The PDK used here is IHP SG13G2 with a modified .lib file: the timing, capacitance and power values were changed, while the .lef, .gds and wire RC files are unchanged. All results below are for the modified .lib, and differ from what the original PDK gives.

$ cat src/rtl/key_conditioner.sv
// Push-button conditioner: two-flop synchroniser, per-key debounce FSM, and
// registered level / press / release / long-press outputs for NUM_KEYS keys.
module key_conditioner #(
    parameter int NUM_KEYS          = 3,
    parameter int DEBOUNCE_CYCLES   = 500000,
    parameter int LONG_PRESS_CYCLES = 50000000
) (
    input  logic                clk,
    input  logic                reset,
    input  logic [NUM_KEYS-1:0] key_n,
    output logic [NUM_KEYS-1:0] key_level,
    output logic [NUM_KEYS-1:0] key_press,
    output logic [NUM_KEYS-1:0] key_release,
    output logic [NUM_KEYS-1:0] key_long
);

    localparam int CNT_W  = $clog2(DEBOUNCE_CYCLES);
    // The hold counter must be able to represent LONG_PRESS_CYCLES itself.
    localparam int HOLD_W = $clog2(LONG_PRESS_CYCLES + 1);

    localparam logic [CNT_W-1:0]  CNT_LAST  = CNT_W'(DEBOUNCE_CYCLES - 1);
    localparam logic [HOLD_W-1:0] HOLD_MAX  = HOLD_W'(LONG_PRESS_CYCLES);
    localparam logic [HOLD_W-1:0] HOLD_LAST = HOLD_W'(LONG_PRESS_CYCLES - 1);

    typedef enum logic [1:0] {
        RELEASED,
        PRESS_CHECK,
        PRESSED,
        RELEASE_CHECK
    } state_t;

    logic [NUM_KEYS-1:0] sync1;
    logic [NUM_KEYS-1:0] sync2;

    // NOTE: synchroniser resets to 1 (released) so a held key is re-debounced after reset.
    always_ff @(posedge clk) begin
        if (reset) begin
            sync1 <= '1;
            sync2 <= '1;
        end else begin
            sync1 <= key_n;
            sync2 <= sync1;
        end
    end

    for (genvar i = 0; i < NUM_KEYS; i++) begin : g_key
        state_t            state, state_next;
        logic [CNT_W-1:0]  cnt, cnt_next;
        logic [HOLD_W-1:0] hold, hold_next;
        logic              press_next, release_next, long_next, level_next;
        logic              level_q, press_q, release_q, long_q;

        // NOTE: every output of this block gets a default first, so no latch is inferred.
        always_comb begin
            state_next   = state;
            cnt_next     = cnt;
            press_next   = 1'b0;
            release_next = 1'b0;
            case (state)
                RELEASED: begin
                    if (!sync2[i]) begin
                        state_next = PRESS_CHECK;
                        cnt_next   = CNT_W'(1);
                    end
                end
                PRESS_CHECK: begin
                    if (sync2[i]) begin
                        state_next = RELEASED;
                        cnt_next   = '0;
                    end else if (cnt == CNT_LAST) begin
                        state_next = PRESSED;
                        cnt_next   = '0;
                        press_next = 1'b1;
                    end else begin
                        cnt_next = cnt + CNT_W'(1);
                    end
                end
                PRESSED: begin
                    if (sync2[i]) begin
                        state_next = RELEASE_CHECK;
                        cnt_next   = CNT_W'(1);
                    end
                end
                RELEASE_CHECK: begin
                    if (!sync2[i]) begin
                        state_next = PRESSED;
                        cnt_next   = '0;
                    end else if (cnt == CNT_LAST) begin
                        state_next   = RELEASED;
                        cnt_next     = '0;
                        release_next = 1'b1;
                    end else begin
                        cnt_next = cnt + CNT_W'(1);
                    end
                end
                default: begin
                    state_next = RELEASED;
                    cnt_next   = '0;
                end
            endcase
        end

        // Release and a fresh press both clear hold time; a release-check glitch does not.
        always_comb begin
            hold_next = hold;
            long_next = 1'b0;
            if (state_next == RELEASED) begin
                hold_next = '0;
            end else if (state == PRESS_CHECK && state_next == PRESSED) begin
                hold_next = '0;
            end else if ((state == PRESSED || state == RELEASE_CHECK) && hold != HOLD_MAX) begin
                hold_next = hold + HOLD_W'(1);
                long_next = (hold == HOLD_LAST);
            end
        end

        assign level_next = (state_next == PRESSED) || (state_next == RELEASE_CHECK);

        // NOTE: sequential state uses non-blocking assignments only.
        always_ff @(posedge clk) begin
            if (reset) begin
                state     <= RELEASED;
                cnt       <= '0;
                hold      <= '0;
                level_q   <= 1'b0;
                press_q   <= 1'b0;
                release_q <= 1'b0;
                long_q    <= 1'b0;
            end else begin
                state     <= state_next;
                cnt       <= cnt_next;
                hold      <= hold_next;
                level_q   <= level_next;
                press_q   <= press_next;
                release_q <= release_next;
                long_q    <= long_next;
            end
        end

        assign key_level[i]   = level_q;
        assign key_press[i]   = press_q;
        assign key_release[i] = release_q;
        assign key_long[i]    = long_q;
    end

endmodule
$ cat config.mk
export PLATFORM = ihp-sg13g2
export DESIGN_NAME = key_conditioner
export DESIGN_NICKNAME = d
export VERILOG_FILES = /design/src/rtl/key_conditioner.sv
export SDC_FILE = /design/constraint.sdc
export NUM_CORES = 1
export LEC_CHECK = 0
export BUFFER_PORTS_ARGS = -buffer_cell sg13g2_buf_1
export CAP_MARGIN = 20
export CORE_MARGIN = 20
export CORE_UTILIZATION = 50
export DETAILED_ROUTE_END_ITERATION = 6
export LIB_FILES = /design/modified/sg13g2_stdcell_typ_1p20V_25C.lib
export PLACE_DENSITY = 0.68
export SYNTH_ARGS = -nofsm -noshare
export SYNTH_HDL_FRONTEND = slang
export SYNTH_SLANG_ARGS = --single-unit
$ cat constraint.sdc
create_clock -name clk -period 2.4 [get_ports clk]
set_input_delay 0.24 -clock clk [delete_from_list [all_inputs] [get_ports clk]]
set_output_delay 0.24 -clock clk [all_outputs]
set_load 0.05 [all_outputs]
$ cat ihp-sg13g2_excerpts/config.mk
# Some lines of ihp-sg13g2/config.mk
# The design's config.mk overrides what is set with ?=.
export DONT_USE_CELLS += \
sg13g2_lgcp_1 \
sg13g2_sighold \
sg13g2_slgcp_1 \
sg13g2_dfrbp_2
export IO_PLACER_V ?= Metal2
export IO_PLACER_H ?= Metal3
export MIN_ROUTING_LAYER    ?= Metal2
export MAX_ROUTING_LAYER    ?= Metal5
$ cat ihp-sg13g2_excerpts/tech.lef
# Some lines of ihp-sg13g2/lef/sg13g2_tech.lef
LAYER Metal2
  TYPE ROUTING ;
  DIRECTION VERTICAL ;
  PITCH 0.48 ;
  WIDTH 0.20 ;
END Metal2
LAYER Metal3
  TYPE ROUTING ;
  DIRECTION HORIZONTAL ;
  PITCH 0.42 ;
  WIDTH 0.20 ;
END Metal3
LAYER Metal4
  TYPE ROUTING ;
  DIRECTION VERTICAL ;
  PITCH 0.48 ;
  WIDTH 0.20 ;
END Metal4
LAYER Metal5
  TYPE ROUTING ;
  DIRECTION HORIZONTAL ;
  PITCH 0.42 ;
  WIDTH 0.20 ;
END Metal5
# Some lines of ihp-sg13g2/lef/sg13g2_stdcell.lef
SITE CoreSite
  CLASS CORE ;
  SIZE 0.48 BY 3.78 ;
END CoreSite
$ cat ihp-sg13g2_excerpts/setRC.tcl
# Some lines of ihp-sg13g2/setRC.tcl
# Resistance in kohm and capacitance in pF, per um of wire. Final timing uses extracted values instead.
set_layer_rc -layer Metal2 -resistance 2.53519E-03 -capacitance 1.69121E-04
set_layer_rc -layer Metal3 -resistance 1.54329E-03 -capacitance 1.82832E-04
set_layer_rc -layer Metal4 -resistance 6.31424E-04 -capacitance 1.66454E-04
set_layer_rc -layer Metal5 -resistance 6.84051E-04 -capacitance 8.57431E-05
set_wire_rc -signal -resistance 2.07259E-03 -capacitance 1.73072E-04
set_wire_rc -clock -resistance 2.48603E-03 -capacitance 1.44812E-04
$ cat ihp-sg13g2_excerpts/modified/cells.lib
/* modified .lib (not the original values) */
/* An excerpt, not the whole library; the values are the modified ones that the flow read. Cells:
   for some kinds of gate, the type with the most instances after synthesis of run 1. It also covers
   part of the worst setup path after synthesis of run 1. Delay tables are given for some arcs of
   that path, cut to the rows and columns near its slews and loads. Of an arc's conditions, only
   those that set its delay on the path are kept. Further tables are examples, with their first few
   index points only. Other cells, attributes and tables are omitted. */
/* /design/modified/sg13g2_stdcell_typ_1p20V_25C.lib (modified) */
library (sg13g2_stdcell_typ_1p20V_25C) {
  delay_model : table_lookup;
  capacitive_load_unit (1,pf);
  leakage_power_unit : "1pW";
  time_unit : "1ns";
  voltage_unit : "1V";
  input_threshold_pct_fall : 50;
  input_threshold_pct_rise : 50;
  nom_voltage : 1.2;
  output_threshold_pct_fall : 50;
  output_threshold_pct_rise : 50;
  slew_lower_threshold_pct_fall : 20;
  slew_lower_threshold_pct_rise : 20;
  slew_upper_threshold_pct_fall : 80;
  slew_upper_threshold_pct_rise : 80;
  power_lut_template (POWER_7x7ds1) {
    variable_1 : input_transition_time;
    variable_2 : total_output_net_capacitance;
  }
  lu_table_template (TIMING_DELAY_7x7ds1) {
    variable_1 : input_net_transition;
    variable_2 : total_output_net_capacitance;
  }
  power_lut_template (passive_POWER_7x1ds1) {
    variable_1 : input_transition_time;
  }
  cell (sg13g2_a21oi_1) {
    area : 9.072;
    cell_leakage_power : 153.399;
    pin (Y) {
      direction : "output";
      function : "!((A1*A2)+B1)";
    }
    pin (A1) {
      direction : "input";
      capacitance : 0.00313448;
      rise_capacitance : 0.00310536;
      fall_capacitance : 0.0031636;
    }
    pin (A2) {
      direction : "input";
      capacitance : 0.00317147;
      rise_capacitance : 0.00321965;
      fall_capacitance : 0.00312329;
    }
    pin (B1) {
      direction : "input";
      capacitance : 0.00299342;
      rise_capacitance : 0.00306675;
      fall_capacitance : 0.0029201;
    }
  }
  cell (sg13g2_a22oi_1) {
    area : 10.8486;
    pin (Y) {
      direction : "output";
      function : "!((A1*A2)+(B1*B2))";
      timing () {
        related_pin : "A2";
        timing_sense : negative_unate;
        timing_type : combinational;
        when : "(A1 * B1)";
        cell_rise (TIMING_DELAY_7x7ds1) {
          index_1 ("0.0186, 0.0966");
          index_2 ("0.001, 0.0234");
          values ( \
            "0.0828784, 0.25943", \
            "0.12344, 0.305034" \
          );
        }
      }
    }
    pin (A1) {
      direction : "input";
      capacitance : 0.00322775;
      rise_capacitance : 0.00320379;
      fall_capacitance : 0.00325172;
    }
    pin (A2) {
      direction : "input";
      capacitance : 0.00321952;
      rise_capacitance : 0.00327294;
      fall_capacitance : 0.0031661;
    }
    pin (B1) {
      direction : "input";
      capacitance : 0.00315938;
      rise_capacitance : 0.00330205;
      fall_capacitance : 0.00301673;
    }
    pin (B2) {
      direction : "input";
      capacitance : 0.00313601;
      rise_capacitance : 0.00320194;
      fall_capacitance : 0.00307008;
    }
  }
  cell (sg13g2_and4_1) {
    area : 14.5152;
    cell_leakage_power : 261.283;
    pin (X) {
      direction : "output";
      function : "(A*B*C*D)";
      timing () {
        related_pin : "D";
        timing_sense : positive_unate;
        timing_type : combinational;
        cell_rise (TIMING_DELAY_7x7ds1) {
          index_1 ("0.0186, 0.0966, 0.174");
          index_2 ("0.001, 0.0234");
          values ( \
            "0.174586, 0.278144", \
            "0.209524, 0.31356", \
            "0.235184, 0.340527" \
          );
        }
      }
    }
    pin (A) {
      direction : "input";
      capacitance : 0.00191951;
      rise_capacitance : 0.00190868;
      fall_capacitance : 0.00193034;
    }
    pin (B) {
      direction : "input";
      capacitance : 0.00202159;
      rise_capacitance : 0.00204951;
      fall_capacitance : 0.00199366;
    }
    pin (C) {
      direction : "input";
      capacitance : 0.00201786;
      rise_capacitance : 0.00205333;
      fall_capacitance : 0.0019824;
    }
    pin (D) {
      direction : "input";
      capacitance : 0.00202431;
      rise_capacitance : 0.00206742;
      fall_capacitance : 0.0019812;
    }
  }
  cell (sg13g2_buf_1) {
    area : 7.2576;
    cell_leakage_power : 144.515;
    pin (X) {
      direction : "output";
      function : "A";
    }
    pin (A) {
      direction : "input";
      capacitance : 0.00271607;
      rise_capacitance : 0.00275128;
      fall_capacitance : 0.00268086;
    }
  }
  cell (sg13g2_buf_8) {
    area : 23.5872;
    pin (X) {
      direction : "output";
      function : "A";
      timing () {
        related_pin : "A";
        timing_sense : positive_unate;
        timing_type : combinational;
        cell_rise (TIMING_DELAY_7x7ds1) {
          index_1 ("0.174, 0.3294");
          index_2 ("0.001, 0.1872");
          values ( \
            "0.153759, 0.252533", \
            "0.199997, 0.304573" \
          );
        }
      }
    }
    pin (A) {
      direction : "input";
      capacitance : 0.0102789;
      rise_capacitance : 0.0104506;
      fall_capacitance : 0.0101073;
    }
  }
  cell (sg13g2_dfrbpq_1) {
    area : 48.9888;
    cell_leakage_power : 959.77;
    pin (Q) {
      direction : "output";
      function : "IQ";
      timing () {
        related_pin : "CLK";
        timing_sense : non_unate;
        timing_type : rising_edge;
        cell_rise (TIMING_DELAY_7x7ds1) {
          index_1 ("0.0186, 0.0966");
          index_2 ("0.001, 0.0234");
          values ( \
            "0.250099, 0.35449", \
            "0.310213, 0.415523" \
          );
        }
      }
    }
    pin (CLK) {
      direction : "input";
      capacitance : 0.00227114;
      rise_capacitance : 0.00243487;
      fall_capacitance : 0.00208012;
      internal_power () {
        rise_power (passive_POWER_7x1ds1) {
          index_1 ("0.0186, 0.0966");
          values ( \
            "0.0150236, 0.0144983" \
          );
        }
      }
    }
    pin (D) {
      direction : "input";
      capacitance : 0.00116409;
      rise_capacitance : 0.00115581;
      fall_capacitance : 0.00117237;
    }
    pin (RESET_B) {
      direction : "input";
      capacitance : 0.00417106;
      rise_capacitance : 0.0041792;
      fall_capacitance : 0.00416427;
    }
    ff (IQ,IQN) {
      clear : "RESET_B'";
      clocked_on : "CLK";
      next_state : "D";
    }
  }
  cell (sg13g2_inv_1) {
    area : 5.4432;
    cell_leakage_power : 63.6332;
    pin (Y) {
      direction : "output";
      function : "!(A)";
      timing () {
        related_pin : "A";
        timing_sense : negative_unate;
        timing_type : combinational;
        cell_rise (TIMING_DELAY_7x7ds1) {
          index_1 ("0.0186, 0.0966, 0.174");
          index_2 ("0.001, 0.0234");
          values ( \
            "0.0187139, 0.0772562", \
            "0.0362484, 0.115915", \
            "0.045008, 0.146537" \
          );
        }
      }
    }
    pin (A) {
      direction : "input";
      capacitance : 0.0030395;
      rise_capacitance : 0.00309435;
      fall_capacitance : 0.00298465;
    }
  }
  cell (sg13g2_mux2_1) {
    area : 18.144;
    cell_leakage_power : 458.191;
    pin (X) {
      direction : "output";
      function : "(!S*A0)+(S*A1)";
      timing () {
        related_pin : "A0";
        timing_sense : positive_unate;
        timing_type : combinational;
        cell_rise (TIMING_DELAY_7x7ds1) {
          index_1 ("0.0186, 0.0966");
          index_2 ("0.001, 0.0234, 0.039");
          values ( \
            "0.0730967, 0.138437, 0.179507", \
            "0.105955, 0.171603, 0.212762" \
          );
        }
      }
    }
    pin (A0) {
      direction : "input";
      capacitance : 0.00294738;
      rise_capacitance : 0.00299239;
      fall_capacitance : 0.00290236;
    }
    pin (A1) {
      direction : "input";
      capacitance : 0.00305769;
      rise_capacitance : 0.00310251;
      fall_capacitance : 0.00301286;
    }
    pin (S) {
      direction : "input";
      capacitance : 0.00535333;
      rise_capacitance : 0.00540239;
      fall_capacitance : 0.00530427;
    }
  }
  cell (sg13g2_nand3_1) {
    area : 9.072;
    cell_leakage_power : 139.496;
    pin (Y) {
      direction : "output";
      function : "!(A*B*C)";
      internal_power () {
        related_pin : "C";
        rise_power (POWER_7x7ds1) {
          index_1 ("0.0186, 0.0966, 0.174");
          index_2 ("0.001, 0.0234, 0.039");
          values ( \
            "0.00169971, 0.00170832, 0.00167969", \
            "0.00154627, 0.00163121, 0.00162702", \
            "0.00158955, 0.00159045, 0.00161342" \
          );
        }
      }
    }
    pin (A) {
      direction : "input";
      capacitance : 0.002563;
      rise_capacitance : 0.00259501;
      fall_capacitance : 0.00253098;
    }
    pin (B) {
      direction : "input";
      capacitance : 0.00267845;
      rise_capacitance : 0.00277227;
      fall_capacitance : 0.00258462;
    }
    pin (C) {
      direction : "input";
      capacitance : 0.00265146;
      rise_capacitance : 0.00275922;
      fall_capacitance : 0.0025437;
    }
  }
  cell (sg13g2_nand4_1) {
    area : 10.8864;
    pin (Y) {
      direction : "output";
      function : "!(A*B*C*D)";
      timing () {
        related_pin : "D";
        timing_sense : negative_unate;
        timing_type : combinational;
        cell_fall (TIMING_DELAY_7x7ds1) {
          index_1 ("0.0186, 0.0966, 0.174");
          index_2 ("0.001, 0.0234");
          values ( \
            "0.0829563, 0.26089", \
            "0.108794, 0.289985", \
            "0.1265, 0.313436" \
          );
        }
      }
    }
    pin (A) {
      direction : "input";
      capacitance : 0.00255522;
      rise_capacitance : 0.0025832;
      fall_capacitance : 0.00252723;
    }
    pin (B) {
      direction : "input";
      capacitance : 0.0026792;
      rise_capacitance : 0.00276521;
      fall_capacitance : 0.00259318;
    }
    pin (C) {
      direction : "input";
      capacitance : 0.00269587;
      rise_capacitance : 0.00279319;
      fall_capacitance : 0.00259855;
    }
    pin (D) {
      direction : "input";
      capacitance : 0.00266941;
      rise_capacitance : 0.00277793;
      fall_capacitance : 0.0025609;
    }
  }
  cell (sg13g2_nor2_1) {
    area : 7.2576;
    cell_leakage_power : 94.5328;
    pin (Y) {
      direction : "output";
      function : "!(A+B)";
    }
    pin (A) {
      direction : "input";
      capacitance : 0.00273661;
      rise_capacitance : 0.00271096;
      fall_capacitance : 0.00276226;
    }
    pin (B) {
      direction : "input";
      capacitance : 0.00262715;
      rise_capacitance : 0.00269349;
      fall_capacitance : 0.00256081;
    }
  }
  cell (sg13g2_nor3_2) {
    area : 16.3296;
    pin (Y) {
      direction : "output";
      function : "!(A+B+C)";
      timing () {
        related_pin : "B";
        timing_sense : negative_unate;
        timing_type : combinational;
        cell_fall (TIMING_DELAY_7x7ds1) {
          index_1 ("0.0186, 0.0966");
          index_2 ("0.001, 0.0468");
          values ( \
            "0.0233966, 0.071134", \
            "0.0477112, 0.113318" \
          );
        }
      }
    }
    pin (A) {
      direction : "input";
      capacitance : 0.00518372;
      rise_capacitance : 0.00512452;
      fall_capacitance : 0.00524292;
    }
    pin (B) {
      direction : "input";
      capacitance : 0.00517662;
      rise_capacitance : 0.00517513;
      fall_capacitance : 0.0051781;
    }
    pin (C) {
      direction : "input";
      capacitance : 0.00501466;
      rise_capacitance : 0.00516884;
      fall_capacitance : 0.00486049;
    }
  }
  cell (sg13g2_o21ai_1) {
    area : 9.072;
    cell_leakage_power : 150.702;
    pin (Y) {
      direction : "output";
      function : "!((A1+A2)*B1)";
      timing () {
        related_pin : "A1";
        timing_sense : negative_unate;
        timing_type : combinational;
        cell_rise (TIMING_DELAY_7x7ds1) {
          index_1 ("0.0186, 0.0966, 0.174");
          index_2 ("0.001, 0.0234, 0.039");
          values ( \
            "0.0975886, 0.326495, 0.483237", \
            "0.139209, 0.373807, 0.530961", \
            "0.166271, 0.414297, 0.572027" \
          );
        }
      }
    }
    pin (A1) {
      direction : "input";
      capacitance : 0.00289953;
      rise_capacitance : 0.00297919;
      fall_capacitance : 0.00281987;
    }
    pin (A2) {
      direction : "input";
      capacitance : 0.00287292;
      rise_capacitance : 0.00303368;
      fall_capacitance : 0.00271215;
    }
    pin (B1) {
      direction : "input";
      capacitance : 0.00276028;
      rise_capacitance : 0.00283767;
      fall_capacitance : 0.00268289;
    }
  }
  cell (sg13g2_or2_1) {
    area : 9.072;
    cell_leakage_power : 133.278;
    pin (X) {
      direction : "output";
      function : "(A+B)";
      timing () {
        related_pin : "A";
        timing_sense : positive_unate;
        timing_type : combinational;
        cell_rise (TIMING_DELAY_7x7ds1) {
          index_1 ("0.0186, 0.0966");
          index_2 ("0.001, 0.0234");
          values ( \
            "0.0580577, 0.126011", \
            "0.0963363, 0.164829" \
          );
        }
      }
    }
    pin (A) {
      direction : "input";
      capacitance : 0.00202437;
      rise_capacitance : 0.00201663;
      fall_capacitance : 0.00203212;
    }
    pin (B) {
      direction : "input";
      capacitance : 0.00188364;
      rise_capacitance : 0.00192615;
      fall_capacitance : 0.00184112;
    }
  }
  cell (sg13g2_tiehi) {
    area : 7.2576;
    cell_leakage_power : 59.8081;
    pin (L_HI) {
      direction : "output";
      function : "1";
    }
  }
  cell (sg13g2_xor2_1) {
    area : 14.5152;
    cell_leakage_power : 251.351;
    pin (X) {
      direction : "output";
      function : "(A^B)";
      timing () {
        related_pin : "A";
        timing_sense : non_unate;
        timing_type : combinational;
        cell_rise (TIMING_DELAY_7x7ds1) {
          index_1 ("0.0186, 0.0966");
          index_2 ("0.001, 0.0234");
          values ( \
            "0.0516791, 0.167787", \
            "0.0768588, 0.196915" \
          );
        }
      }
      internal_power () {
        related_pin : "B";
        rise_power (POWER_7x7ds1) {
          index_1 ("0.0186, 0.0966");
          index_2 ("0.001, 0.0234, 0.039");
          values ( \
            "0.00801527, 0.00754299, 0.00729882", \
            "0.00722923, 0.00716661, 0.00700885" \
          );
        }
      }
    }
    pin (A) {
      direction : "input";
      capacitance : 0.00672197;
      rise_capacitance : 0.00680197;
      fall_capacitance : 0.00664195;
    }
    pin (B) {
      direction : "input";
      capacitance : 0.00600866;
      rise_capacitance : 0.00610362;
      fall_capacitance : 0.00591371;
    }
  }
}
(results with the modified .lib)
# Yosys cells after proc, flatten, opt, wreduce, memory -nomap -nowiden
# Index checks and enable logic that the tools add are counted.
# word_totals
regBits,159
input_bits,5
out_inout_bits,12
wordCells,146
# op_classes
n_addsub,6
eq_ne,30
muxes,42
bitwise_logic,12
reduce_logical,33
# op_table
operator,n
19-bit 2-to-1 mux,15
19-bit case mux with 4 select lines,3
26-bit by 1-bit adder with 26-bit output (second input constant),3
26-bit equality test (second input constant),3
26-bit != test (second input constant),3
19-bit by 1-bit adder with 19-bit output (second input constant),3
19-bit equality test (second input constant),3
2-bit 2-to-1 mux,18
3-bit OR reduction,9
2-bit equality test (second input constant),12
2-bit case mux with 4 select lines,3
2-bit zero test,6
2-bit != test (second input constant),6
1-bit NOT,12
4-bit OR reduction,3
2-bit by 1-bit equality test with 1-bit output (second input constant),3
1-bit logical AND,6
1-bit logical OR,6
2-bit AND reduction,3
1-bit 2-to-1 mux,3

# Longest topological paths before layout
# Gate-level depths: netlist of run 1.
# depth
word_depth,7
depth_mapped,10
ltp_nobuf,5

# Least setup slack after synthesis of run 1
# OpenSTA, ideal clock, no wires.
# synth_timing
path_type,register to register
startpoint,register g_key[2].cnt[15]
endpoint,register g_key[2].hold[12]
arrival_ps,1579
required_time_ps,2191
path_slack_ps,613
path_stages_with_launch,11
n_path_buf,5
cell_sequence,dfrbpq_1 and2_1 buf_2 and4_1 buf_2 nand4_1 buf_4 a22oi_1 buf_8 buf_16 nor3_2
# synth_between
elab_chain_len,7
# synth_lines
element,line_no,rtl
start: declaration,48,"logic [CNT_W-1:0] cnt, cnt_next;"
start signal: assignment,131,cnt <= cnt_next;
19-bit equality test *,"70, 88",
"2-bit 2-to-1 mux, on equally long branches","88, 70",
"2-bit 2-to-1 mux, on equally long branches","85, 67",
2-bit case mux with 4 select lines *,59,case (state)
2-bit equality test,109,end else if (state == PRESS_CHECK && state_next == PRESSED) begin
1-bit logical AND,109,
3-bit OR reduction (no line) *,n/a,
end signal: assignment,132,hold <= hold_next;
end: declaration,49,"logic [HOLD_W-1:0] hold, hold_next;"
# Mark *: on every way between the ends. The rest lies on a longest branch, timed or not.
# A chain may end at the register's enable or synchronous reset.

# Final worst setup path of run 1
# layout_timing
startpoint,register g_key[2].cnt[1]
endpoint,register g_key[2].hold[21]
# Same word-level chain as after synthesis.

# Use of the excerpt's cells after synthesis of run 1
# synth_cell_usage
cell_type,n,area_um2
dfrbpq_1,156,7642.3
nand3_1,67,607.8
a21oi_1,63,571.5
nor2_1,63,457.2
nand4_1,56,609.6
buf_1,54,391.9
xor2_1,49,711.2
inv_1,41,223.2
o21ai_1,25,226.8
nor3_2,20,326.6
and4_1,16,232.2
a22oi_1,15,162.7
or2_1,13,117.9
buf_8,8,188.7
mux2_1,1,18.1
tiehi,1,7.3
types not in the excerpt (18),307,3329.4
total,955,15824.6

# Worst setup path after synthesis of run 1, arc by arc
# OpenSTA, ideal clock, no wires.
# synth_path_start
path_type,register to register
launch_clk_at_ns,0.0000
# synth_path_arcs
cell_type,pins,edges,input_slew_ns,load_cap_pF,arc_delay_ns,out_arrival_ns
dfrbpq_1,CLK->Q,rise->rise,0.0000,0.0103,0.2792,0.2792
and2_1,A->X,rise->rise,0.0848,0.0032,0.1256,0.4048
buf_2,A->X,rise->rise,0.0366,0.0100,0.1021,0.5069
and4_1,D->X,rise->rise,0.0431,0.0032,0.1957,0.7026
buf_2,A->X,rise->rise,0.0503,0.0116,0.1138,0.8164
nand4_1,D->Y,rise->fall,0.0476,0.0042,0.1186,0.9350
buf_4,A->X,fall->fall,0.1023,0.0132,0.1434,1.0784
a22oi_1,A2->Y,fall->rise,0.0366,0.0104,0.1672,1.2456
buf_8,A->X,rise->rise,0.1853,0.0606,0.1889,1.4344
buf_16,A->X,rise->rise,0.0645,0.0518,0.1148,1.5492
nor3_2,B->Y,rise->fall,0.0374,0.0012,0.0294,1.5787
# synth_capture
arrival_ns,1.5787
required_time_ns,2.1913
path_slack_ns,0.6126

(results with the modified .lib)
==> flow_metrics.env, run 1 <==
export IMPL_path_max_fanout=7
export IMPL_crit_chain="nand4_1 -> nor2_2 -> nand4_1 -> a22oi_1 -> buf_2 -> nor3_2"
export IMPL_drive_gt1_share_pct=7.06
export IMPL_clkPwrFrac_pct=32.9
export IMPL_clk_pin_slew_ps=30
export IMPL_ys_seq_elements=156
export IMPL_root_buffer="buf_8"
export IMPL_clk_insertion_delay_late_ps=540
export IMPL_powerDensity_mw_per_mm2=403
export IMPL_postCtsSetupBuffers=0
export IMPL_grt_pass1_vias=6761
export IMPL_post_route_period_util_pct=88.0
export IMPL_final_max_slew_viol_count=0
export IMPL_grt_usage_pct=6.69
export IMPL_violations="max-fanout violations"
export IMPL_crit_arrival_ps=2450
export IMPL_initial_core_util_pct=51.2
export IMPL_cts_sink_count=156
export IMPL_hold_viol=0
export IMPL_vias_per_cell=5.82
export IMPL_place_worst_setup_slack_ps=313
export IMPL_drtPass1Iterations=5
export IMPL_crit_slowest_cell="a22oi_1"
export IMPL_synthFlopType="dfrbpq_1"
export IMPL_ys_types=34
export IMPL_min_period_ps=2110
export IMPL_required_ps=2730
export IMPL_slew_limit_headroom_pct=76.2
export IMPL_grt_first_pass_wirelength_mm=39.2
export IMPL_drtIter0Drc=374
export IMPL_place_congestion=0.465
export IMPL_worstSetupStartpointType="register"
export IMPL_clockBufferDepth=3
export IMPL_p_sw_share_pct=13.3
export IMPL_num_vias=6682
export IMPL_cts_buffers=49
export IMPL_portBuffers=16
export IMPL_cpPeakStageDelay_ps=540
export IMPL_synth_cells=955
export IMPL_critical_path_class="reg2reg"
export IMPL_syn_avg_cell_area_sq_um=16.6
export IMPL_hp_class="in2reg"
export IMPL_ir_drop_v=0.00457
export IMPL_dieHeight_um=218
export IMPL_end_kind="register"
export IMPL_grt_ovfl_total=0
export IMPL_n_tap_cell=0
export IMPL_skew_ps=7.26
export IMPL_fanout_violations=1
export IMPL_num_antenna_cells=0
export IMPL_h_tree_depth=5
export IMPL_p_leak_nw=1010
export IMPL_route_detailed_drc=0
export IMPL_cts_tree="done"
export IMPL_syn_area_sq_mm=0.0158
export IMPL_dpl_hpwl_mm=16.7
export IMPL_fin_ws_ps=287
export IMPL_drv_cap=0
export IMPL_io_pins=17
export IMPL_die_area_sq_mm=0.0475
export IMPL_setup_viol=0
export IMPL_grt_max_degree=17
export IMPL_tightest_slew_ps=596
export IMPL_combPwrFrac_pct=1.4
export IMPL_num_rows=46
export IMPL_wl_mm=23.0
export IMPL_syn2layout_area_growth_pct=14.7
export IMPL_synth_warnings=1
export IMPL_netSwitchingPower_mw=0.972
export IMPL_intPower_mw=6.35
export IMPL_rsz0062_at_grt="false"
export IMPL_wl_per_cell_um=20.0
export IMPL_clock_fmax_mhz=473
export IMPL_status="finished, violations left"
export IMPL_power_frac_seq_pct=65.6
export IMPL_core_sq_mm=0.0309
export IMPL_setup_tns_ps=0
export IMPL_path_common_cell="nand4_1"
export IMPL_ant_nets=0
export IMPL_final_nets=1151
export IMPL_r2r_slack_ps=290
export IMPL_ys_seq_area_share_pct=48.3
export IMPL_grt_antenna_before_repair=0
export IMPL_dieWidth_um=218
-- per-layer routing --
layer / wire [um] / up-vias / track usage [%]
Metal5: 0 / - / 0
Metal3: 9450 / 91 / 9.92
Metal1: - / 3677 / -
Metal4: 376 / 0 / 0
Metal2: 13200 / 2914 / 17.7
-- path summary, 6_finish.rpt --
| path | endpoint | cells after the start | startpoint |
|---|---|---|---|
| max | g_key[2].hold[21]$_SDFFE_PP0P_ | 6 | g_key[2].cnt[1]$_SDFFE_PP0P_ |
| min reg2reg | sync2[2]$_SDFF_PP1_ | 1 | sync1[2]$_SDFF_PP1_ |
| min | g_key[1].cnt[0]$_SDFFE_PP0P_ | 3 | reset |
| max reg2reg | g_key[2].hold[21]$_SDFFE_PP0P_ | 6 | g_key[2].cnt[1]$_SDFFE_PP0P_ |
-- metrics by stage --
stage	utilization, %	area [sq um]	hold WS (ps)	power (mW)	std cells
floorplan	-	17000	381	4.93	1110
global placement	53.7	16600	394	4.95	1092
detailed placement	53.7	16600	395	4.95	1092
CTS	58.8	18200	186	7.37	1148
global route	58.8	18200	224	7.52	1148
finish	58.8	18200	216	7.32	1148
-- power groups by stage --
stage          combinational [mW]  sequential (mW)  clock (mW)
6_report                    0.103             4.81        2.41
5_1_grt                     0.121             4.80        2.60
2_1_floorplan              0.0837             4.85           0
4_1_cts                     0.101             4.80        2.47
3_5_place_dp               0.0981             4.85           0
3_3_place_gp               0.0976             4.85           0
-- synth_stat cells, drive strengths merged, types with 9 or more instances --
cell type,count,area (sq um)
and2,13,118
and3,12,152
a22oi,15,163
nor2b,9,81.6
nor4,43,523
inv,41,223
nand3b,10,127
buf,94,982
xor2,49,711
xnor2,47,682
dfrbpq,156,7640
nand4,56,610
and4,16,232
nand2,55,399
o21ai,25,227
nand2b,15,136
a21oi,63,572
or2,13,118
nor3,75,826
nor2,65,479
nand3,67,608
-- what timing repair did --
| action | in CTS | in global routing |
|---|---|---|
| hold buffers | 3 | 0 |
| resized for setup | 0 | 0 |
| hold endpoints to repair | 3 | 0 |
-- critical path, delay by kind of cell, from the launching register on --
kind	cells	cell delay, ps
buffers and inverters	1	310
and+or+nand+nor	4	690
DFF	1	380
AOI/OAI and AO/OA	1	540
-- registers in the layout, summed over array words and instances, names as in the netlist --
name,flops
sync2,3
g_key.release_q,3
g_key.press_q,3
g_key.long_q,3
g_key.cnt,57
g_key.hold,78
g_key.state,6
sync1,3
-- area by class of cell --
type / instances / area, sq um
clock buffers: 53 / 1530
fillers: 1642 / 12700
tie cells: 156 / 1130
inverters: 41 / 223
multi-input cells: 663 / 6970
flip-flops and latches: 156 / 7640
repair buffers: 79 / 653
-- logic make-up (layout without fill, tap and decap cells) --
| group | after synthesis | in the layout | synth area share [%] |
|---|---|---|---|
| simple gates | 458 | 458 | 28.6 |
| flops | 156 | 156 | 48.3 |
| buf+inv | 135 | 173 | 7.61 |
| compound gates | 108 | 108 | 6.50 |
| xor+xnor | 96 | 96 | 8.81 |
| other cells | 1 | 156 | 0.0459 |
| mux | 1 | 1 | 0.115 |
-- layout by cell type (no fill, tap or decap) --
cell type / synthesis / routed
nor2_2: 2 / 2
nand2_1: 55 / 55
or4_1: 4 / 4
nand3b_1: 10 / 10
tiehi: 1 / 156
nor3_2: 20 / 20
nor4_2: 5 / 5
nor3_1: 55 / 55
inv_1: 41 / 41
a21oi_1: 63 / 63
dfrbpq_1: 156 / 156
nand2b_1: 15 / 15
and2_1: 13 / 13
xor2_1: 49 / 49
o21ai_1: 25 / 25
mux2_1: 1 / 1
dlygate4sd3_1: 0 / 3
buf_1: 54 / 75
xnor2_1: 47 / 47
nand3_1: 67 / 67
and4_1: 16 / 16
or3_1: 5 / 5
a22oi_1: 15 / 15
buf_2: 23 / 2
nor2b_1: 9 / 9
buf_16: 2 / 16
nand4_1: 56 / 56
buf_8: 8 / 36
or2_1: 13 / 13
nor2_1: 63 / 63
nor4_1: 38 / 38
a221oi_1: 2 / 2
and3_1: 12 / 12
a21o_1: 3 / 3
No activity file was read; power rests on OpenSTA's default activity.
==> run 2: changes to the inputs <==
CELL_PAD_IN_SITES_DETAIL_PLACEMENT = 1   (was unset)
CELL_PAD_IN_SITES_GLOBAL_PLACEMENT = 1   (was unset)
PLACE_DENSITY = unset   (was 0.68)
PLACE_DENSITY_LB_ADDON = 0.1   (was unset)
(results with the modified .lib)
==> flow_metrics.env, run 2 (synthesis results as in run 1) <==
export IMPL_ir_drop_v=0.00949
export IMPL_end_kind="register"
export IMPL_setup_tns_ps=0
export IMPL_dpl_hpwl_mm=19.0
export IMPL_worstSetupStartpointType="register"
export IMPL_h_tree_depth=5
export IMPL_final_max_slew_viol_count=0
export IMPL_rsz0062_at_grt="false"
export IMPL_crit_family="simple AND/OR/NAND/NOR gates"
export IMPL_drtIter0Drc=320
export IMPL_top_register="g_key.hold"
export IMPL_clk_insertion_delay_late_ps=550
export IMPL_violations="max-fanout violations"
export IMPL_tightest_slew_ps=528
export IMPL_portBuffers=16
export IMPL_min_period_ps=2140
export IMPL_fanout_violations=1
export IMPL_grt_pass1_vias=7088
export IMPL_setup_viol=0
export IMPL_dieWidth_um=218
export IMPL_slew_limit_headroom_pct=78.9
export IMPL_fill_cells=2005
export IMPL_core_sq_mm=0.0309
export IMPL_cts_resized=0
export IMPL_ant_nets=0
export IMPL_initial_core_util_pct=51.2
export IMPL_num_vias=6855
export IMPL_crit_arrival_ps=2480
export IMPL_critical_path_class="reg2reg"
export IMPL_cts_buffers=49
export IMPL_powerDensity_mw_per_mm2=405
export IMPL_grt_ovfl_total=0
export IMPL_post_route_period_util_pct=89.3
export IMPL_dieHeight_um=218
export IMPL_cpPeakStageDelay_ps=390
export IMPL_cts_sink_count=156
export IMPL_cts_tree="done"
export IMPL_skew_ps=11.3
export IMPL_grt_first_pass_wirelength_mm=43.6
export IMPL_top_regs="g_key.hold: 78 flops, g_key.cnt: 57 flops, g_key.state: 6 flops"
export IMPL_n_tap_cell=0
export IMPL_wl_per_cell_um=22.8
export IMPL_clockBufferDepth=3
export IMPL_grt_antenna_before_repair=0
export IMPL_p_leak_nw=894
export IMPL_drive_gt1_share_pct=7.12
export IMPL_root_buffer="buf_8"
export IMPL_path_max_fanout=8
export IMPL_crit_slowest_cell="dfrbpq_1"
export IMPL_clock_fmax_mhz=466
export IMPL_route_detailed_drc=0
export IMPL_required_ps=2740
export IMPL_num_antenna_cells=0
export IMPL_power_mw=7.34
export IMPL_drv_cap=0
export IMPL_status="finished, violations left"
export IMPL_crit_chain="nor4_2 -> and4_1 -> nand4_1 -> a22oi_1 -> buf_8 -> buf_1 -> nor4_1"
export IMPL_die_area_sq_mm=0.0475
export IMPL_final_nets=1154
export IMPL_drtPass1Iterations=4
export IMPL_vias_per_cell=5.96
export IMPL_clk_pin_slew_ps=40
export IMPL_hp_class="in2reg"
export IMPL_cp_buffers_inverters=2
export IMPL_num_rows=46
export IMPL_layout_common_cells="dfrbpq_1, tiehi, buf_1"
export IMPL_grt_usage_pct=7.49
export IMPL_syn2layout_area_growth_pct=14.7
export IMPL_hold_viol=0
export IMPL_wl_mm=26.3
export IMPL_largest_reg_flops=78
export IMPL_io_pins=17
export IMPL_grt_max_degree=17
export IMPL_place_congestion=0.468
run 2: routing by layer:
| metal | wire length, um | vias to the layer above | track usage, % |
|---|---|---|---|
| Metal1 | - | 3689 | - |
| Metal2 | 15300 | 3083 | 19.9 |
| Metal3 | 10600 | 80 | 11.1 |
| Metal4 | 367 | 3 | 0 |
| Metal5 | 29 | - | 0 |
run 2: cell type report:
type | count | area, sq um | area share [%]
sequential | 156 | 7640 | 42.1
multi-input combinational | 663 | 6970 | 38.4
inverter | 41 | 223 | 1.23
timing repair buffer | 82 | 648 | 3.57
clock buffer | 53 | 1530 | 8.45
tie | 156 | 1130 | 6.24
run 2: repair_timing:
item                                    in CTS  in global routing
setup buffers                                0                  2
hold buffers                                 3                  0
hold endpoints to repair                     3                  0
endpoints found under the setup margin       0                  2
run 2: through the flow:
step,hold slack [ps],setup WS [ps],instance area [sq um],std cells,utilization [%]
after global placement,398,322,16600,1093,53.6
after floorplan,381,613,17000,1110,-
after CTS,86.8,166,18100,1149,58.7
after global routing,114,66.8,18100,1151,58.8
after detailed placement,403,213,16600,1093,53.6
final,99.7,256,18100,1151,58.8
run 2: path summary, 6_finish.rpt:
kind	start	end	slack, ps	cells after the start
setup reg to reg	g_key[2].cnt[5]$_SDFFE_PP0P_	g_key[2].long_q$_SDFF_PP0_	260	7
setup / recovery	g_key[2].cnt[5]$_SDFFE_PP0P_	g_key[2].long_q$_SDFF_PP0_	260	7
hold reg to reg	sync1[1]$_SDFF_PP1_	sync2[1]$_SDFF_PP1_	420	1
hold / removal	reset	g_key[1].cnt[2]$_SDFFE_PP0P_	100	2
run 2: report_power, final:
group | total (mW) | internal, mW | switching (mW)
sequential | 4.80 | 4.79 | 0.00938
clock | 2.43 | 1.53 | 0.904
combinational | 0.106 | 0.0238 | 0.0823
total | 7.34 | 6.35 | 0.996
run 2: worst reg2reg max path, stage delays in order (launching register included):
cell      delay, ps
dfrbpq_1        390
nor4_2          150
and4_1          280
nand4_1         290
a22oi_1         280
buf_8           190
buf_1           280
nor4_1           90
==> run 3: changes to the inputs <==
ABC_AREA = 1   (was unset)
CORE_UTILIZATION = 49   (was 50)
TNS_END_PERCENT = 5   (was unset)
(results with the modified .lib)
==> flow_metrics.env, run 3 <==
export IMPL_synth_warnings=1
export IMPL_wl_metal2_mm=14.3
export IMPL_r2r_cells=16
export IMPL_top_register="g_key.hold"
export IMPL_grt_first_pass_wirelength_mm=41.4
export IMPL_final_nets=1228
export IMPL_hp_start="reset"
export IMPL_r2r_start="g_key[1].hold[0]$_SDFFE_PP0P_"
export IMPL_p_leak_nw=761
export IMPL_final_common_cell="nor2_1"
export IMPL_synth_area_leaders="dfrbpq_1, nor2_1, nor3_1"
export IMPL_grt_ovfl_total=0
export IMPL_setup_viol=0
export IMPL_cts_buffers=49
export IMPL_num_vias=6591
export IMPL_critical_path_class="reg2reg"
export IMPL_postCtsSetupBuffers=0
export IMPL_rsz0062_at_grt="false"
export IMPL_drv_cap=0
export IMPL_syn2layout_area_growth_pct=18.7
export IMPL_clk_insertion_delay_late_ps=550
export IMPL_grt_pass1_vias=7098
export IMPL_drtPass1Iterations=4
export IMPL_crit_arrival_ps=2410
export IMPL_skew_ps=10.9
export IMPL_synth_most_common_cell="nor2_1"
export IMPL_clock_fmax_mhz=479
export IMPL_slew_limit_headroom_pct=77.2
export IMPL_wl_per_cell_um=19.8
export IMPL_ys_seq_elements=156
export IMPL_dpl_hpwl_mm=18.1
export IMPL_portBuffers=16
export IMPL_clk_pin_slew_ps=30
export IMPL_post_route_period_util_pct=86.9
export IMPL_final_max_slew_viol_count=0
export IMPL_grt_max_degree=17
export IMPL_dieWidth_um=213
export IMPL_ys_types=31
export IMPL_wl_mm=24.2
export IMPL_initial_core_util_pct=51.0
export IMPL_metal4WireLength_um=194
export IMPL_drtIter0Drc=210
export IMPL_num_rows=44
export IMPL_largest_reg_flops=78
export IMPL_h_tree_depth=5
export IMPL_n_tap_cell=0
export IMPL_cts_tree="done"
export IMPL_drive_gt1_share_pct=8.73
export IMPL_hp_class="in2reg"
export IMPL_grt_usage_pct=7.54
export IMPL_r2r_slack_ps=310
export IMPL_tightest_slew_ps=571
export IMPL_die_area_sq_mm=0.0453
export IMPL_core_sq_mm=0.0287
export IMPL_r2r_end="g_key[1].hold[23]$_SDFFE_PP0P_"
export IMPL_placed_cell_area_sq_mm=0.0158
export IMPL_hold_viol=0
export IMPL_synthFlopType="dfrbpq_1"
export IMPL_final_area_sq_mm=0.0174
export IMPL_end_kind="register"
export IMPL_vias_per_cell=5.38
export IMPL_ir_drop_v=0.00727
export IMPL_place_congestion=0.477
export IMPL_status="finished, violations left"
export IMPL_synth_area_leader_cell="dfrbpq_1"
export IMPL_ant_nets=0
export IMPL_synth_top_cells_by_count="nor2_1, inv_1, dfrbpq_1"
export IMPL_path_max_fanout=4
export IMPL_holdPathEnd="g_key[2].state[0]$_SDFF_PP0_"
export IMPL_synth_cells=1005
export IMPL_required_ps=2720
export IMPL_root_buffer="buf_8"
export IMPL_cts_sink_count=156
export IMPL_fill_cells=1968
export IMPL_grt_antenna_before_repair=0
export IMPL_syn_avg_cell_area_sq_um=14.6
export IMPL_fanout_violations=1
export IMPL_whs_path_depth=2
export IMPL_violations="max-fanout violations"
export IMPL_setup_tns_ps=0
export IMPL_worstSetupStartpointType="register"
export IMPL_syn_area_sq_mm=0.0146
export IMPL_num_antenna_cells=0
export IMPL_min_period_ps=2090
export IMPL_power_mw=7.28
export IMPL_route_detailed_drc=0
export IMPL_ys_seq_area_share_pct=52.3
export IMPL_layout_common_cells="nor2_1, inv_1, tiehi"
export IMPL_metal3_length_mm=9.76
export IMPL_dieHeight_um=213
export IMPL_clockBufferDepth=3
export IMPL_powerDensity_mw_per_mm2=420
export IMPL_io_pins=17
export IMPL_synth_top_area_share_pct=52.3
export IMPL_top_regs="g_key.hold: 78 flops, g_key.cnt: 57 flops, g_key.state: 6 flops"
run 3: what timing repair did:
action / CTS / global route
endpoints found under the hold margin: 3 / 0
hold buffers: 3 / 0
endpoints found under the setup margin: 0 / 1
gates resized for setup: 0 / 1
run 3: kinds of logic after synthesis:
family                    after synthesis  synth area share (%)
buffers and inverters                 197                  8.10
xor gates and xnor gates                8                 0.794
AOI/OAI and AO/OA                      84                  5.70
other                                   1                0.0496
DFF                                   156                  52.3
and+or+nand+nor                       559                  33.1
run 3: metrics by stage:
stage	setup slack [ps]	hold WS, ps	cells	util, %
2_1_floorplan	635	359	1160	-
3_3_place_gp	425	380	1169	55.0
3_5_place_dp	334	386	1169	55.0
4_1_cts	278	28.7	1225	60.6
5_1_grt	5.58	39.1	1225	60.6
6_report	313	64.6	1225	60.6
run 3: how the worst max path moves through the flow:
| stage | from | end | depth (start not counted) |
|---|---|---|---|
| 2_1_floorplan | g_key[1].cnt[1]$_SDFFE_PP0P_ | g_key[1].cnt[18]$_SDFFE_PP0P_ | 16 |
| 3_3_place_gp | g_key[1].cnt[1]$_SDFFE_PP0P_ | g_key[1].hold[20]$_SDFFE_PP0P_ | 14 |
| 3_5_place_dp | g_key[1].hold[1]$_SDFFE_PP0P_ | g_key[1].hold[23]$_SDFFE_PP0P_ | 16 |
| 4_1_cts | g_key[1].hold[1]$_SDFFE_PP0P_ | g_key[1].hold[23]$_SDFFE_PP0P_ | 16 |
| 5_1_grt | g_key[1].hold[0]$_SDFFE_PP0P_ | g_key[1].hold[23]$_SDFFE_PP0P_ | 16 |
| 6_report | g_key[1].hold[0]$_SDFFE_PP0P_ | g_key[1].hold[23]$_SDFFE_PP0P_ | 16 |
run 3: cell type report:
class / instances / area, sq um / share of cell area, %
clock buffers: 53 / 1530 / 8.83
multi-input cells: 651 / 5790 / 33.4
flip-flops and latches: 156 / 7640 / 44.0
repair buffers: 44 / 347 / 2.00
tie cells: 156 / 1130 / 6.52
inverters: 165 / 913 / 5.26
run 3: where the power goes:
group / internal [mW] / total [mW] / switching (mW)
logic: 0.0140 / 0.0829 / 0.0689
clock network: 1.53 / 2.42 / 0.890
registers: 4.78 / 4.78 / 0.00300
run 3: worst max-delay path, stage by stage, from the launching register on:
cell      delay [ps]
dfrbpq_1         330
nand3_1          120
nor2b_1           90
nand4_1          110
nor2_1           130
nand3_1          140
nor2_1           120
nand2_1           80
nor2_2            80
nand2_1           90
nor3_2            90
nand2_1           90
nor2b_1          110
nand3_1          100
inv_1             60
nor2_1            40
nor3_1            90
run 3: layer usage:
metal | GRT usage, % | share of wire, %
Metal5 | 0 | 0
Metal4 | 0.00984 | 0.80
Metal3 | 10.9 | 40
Metal2 | 20.4 | 59
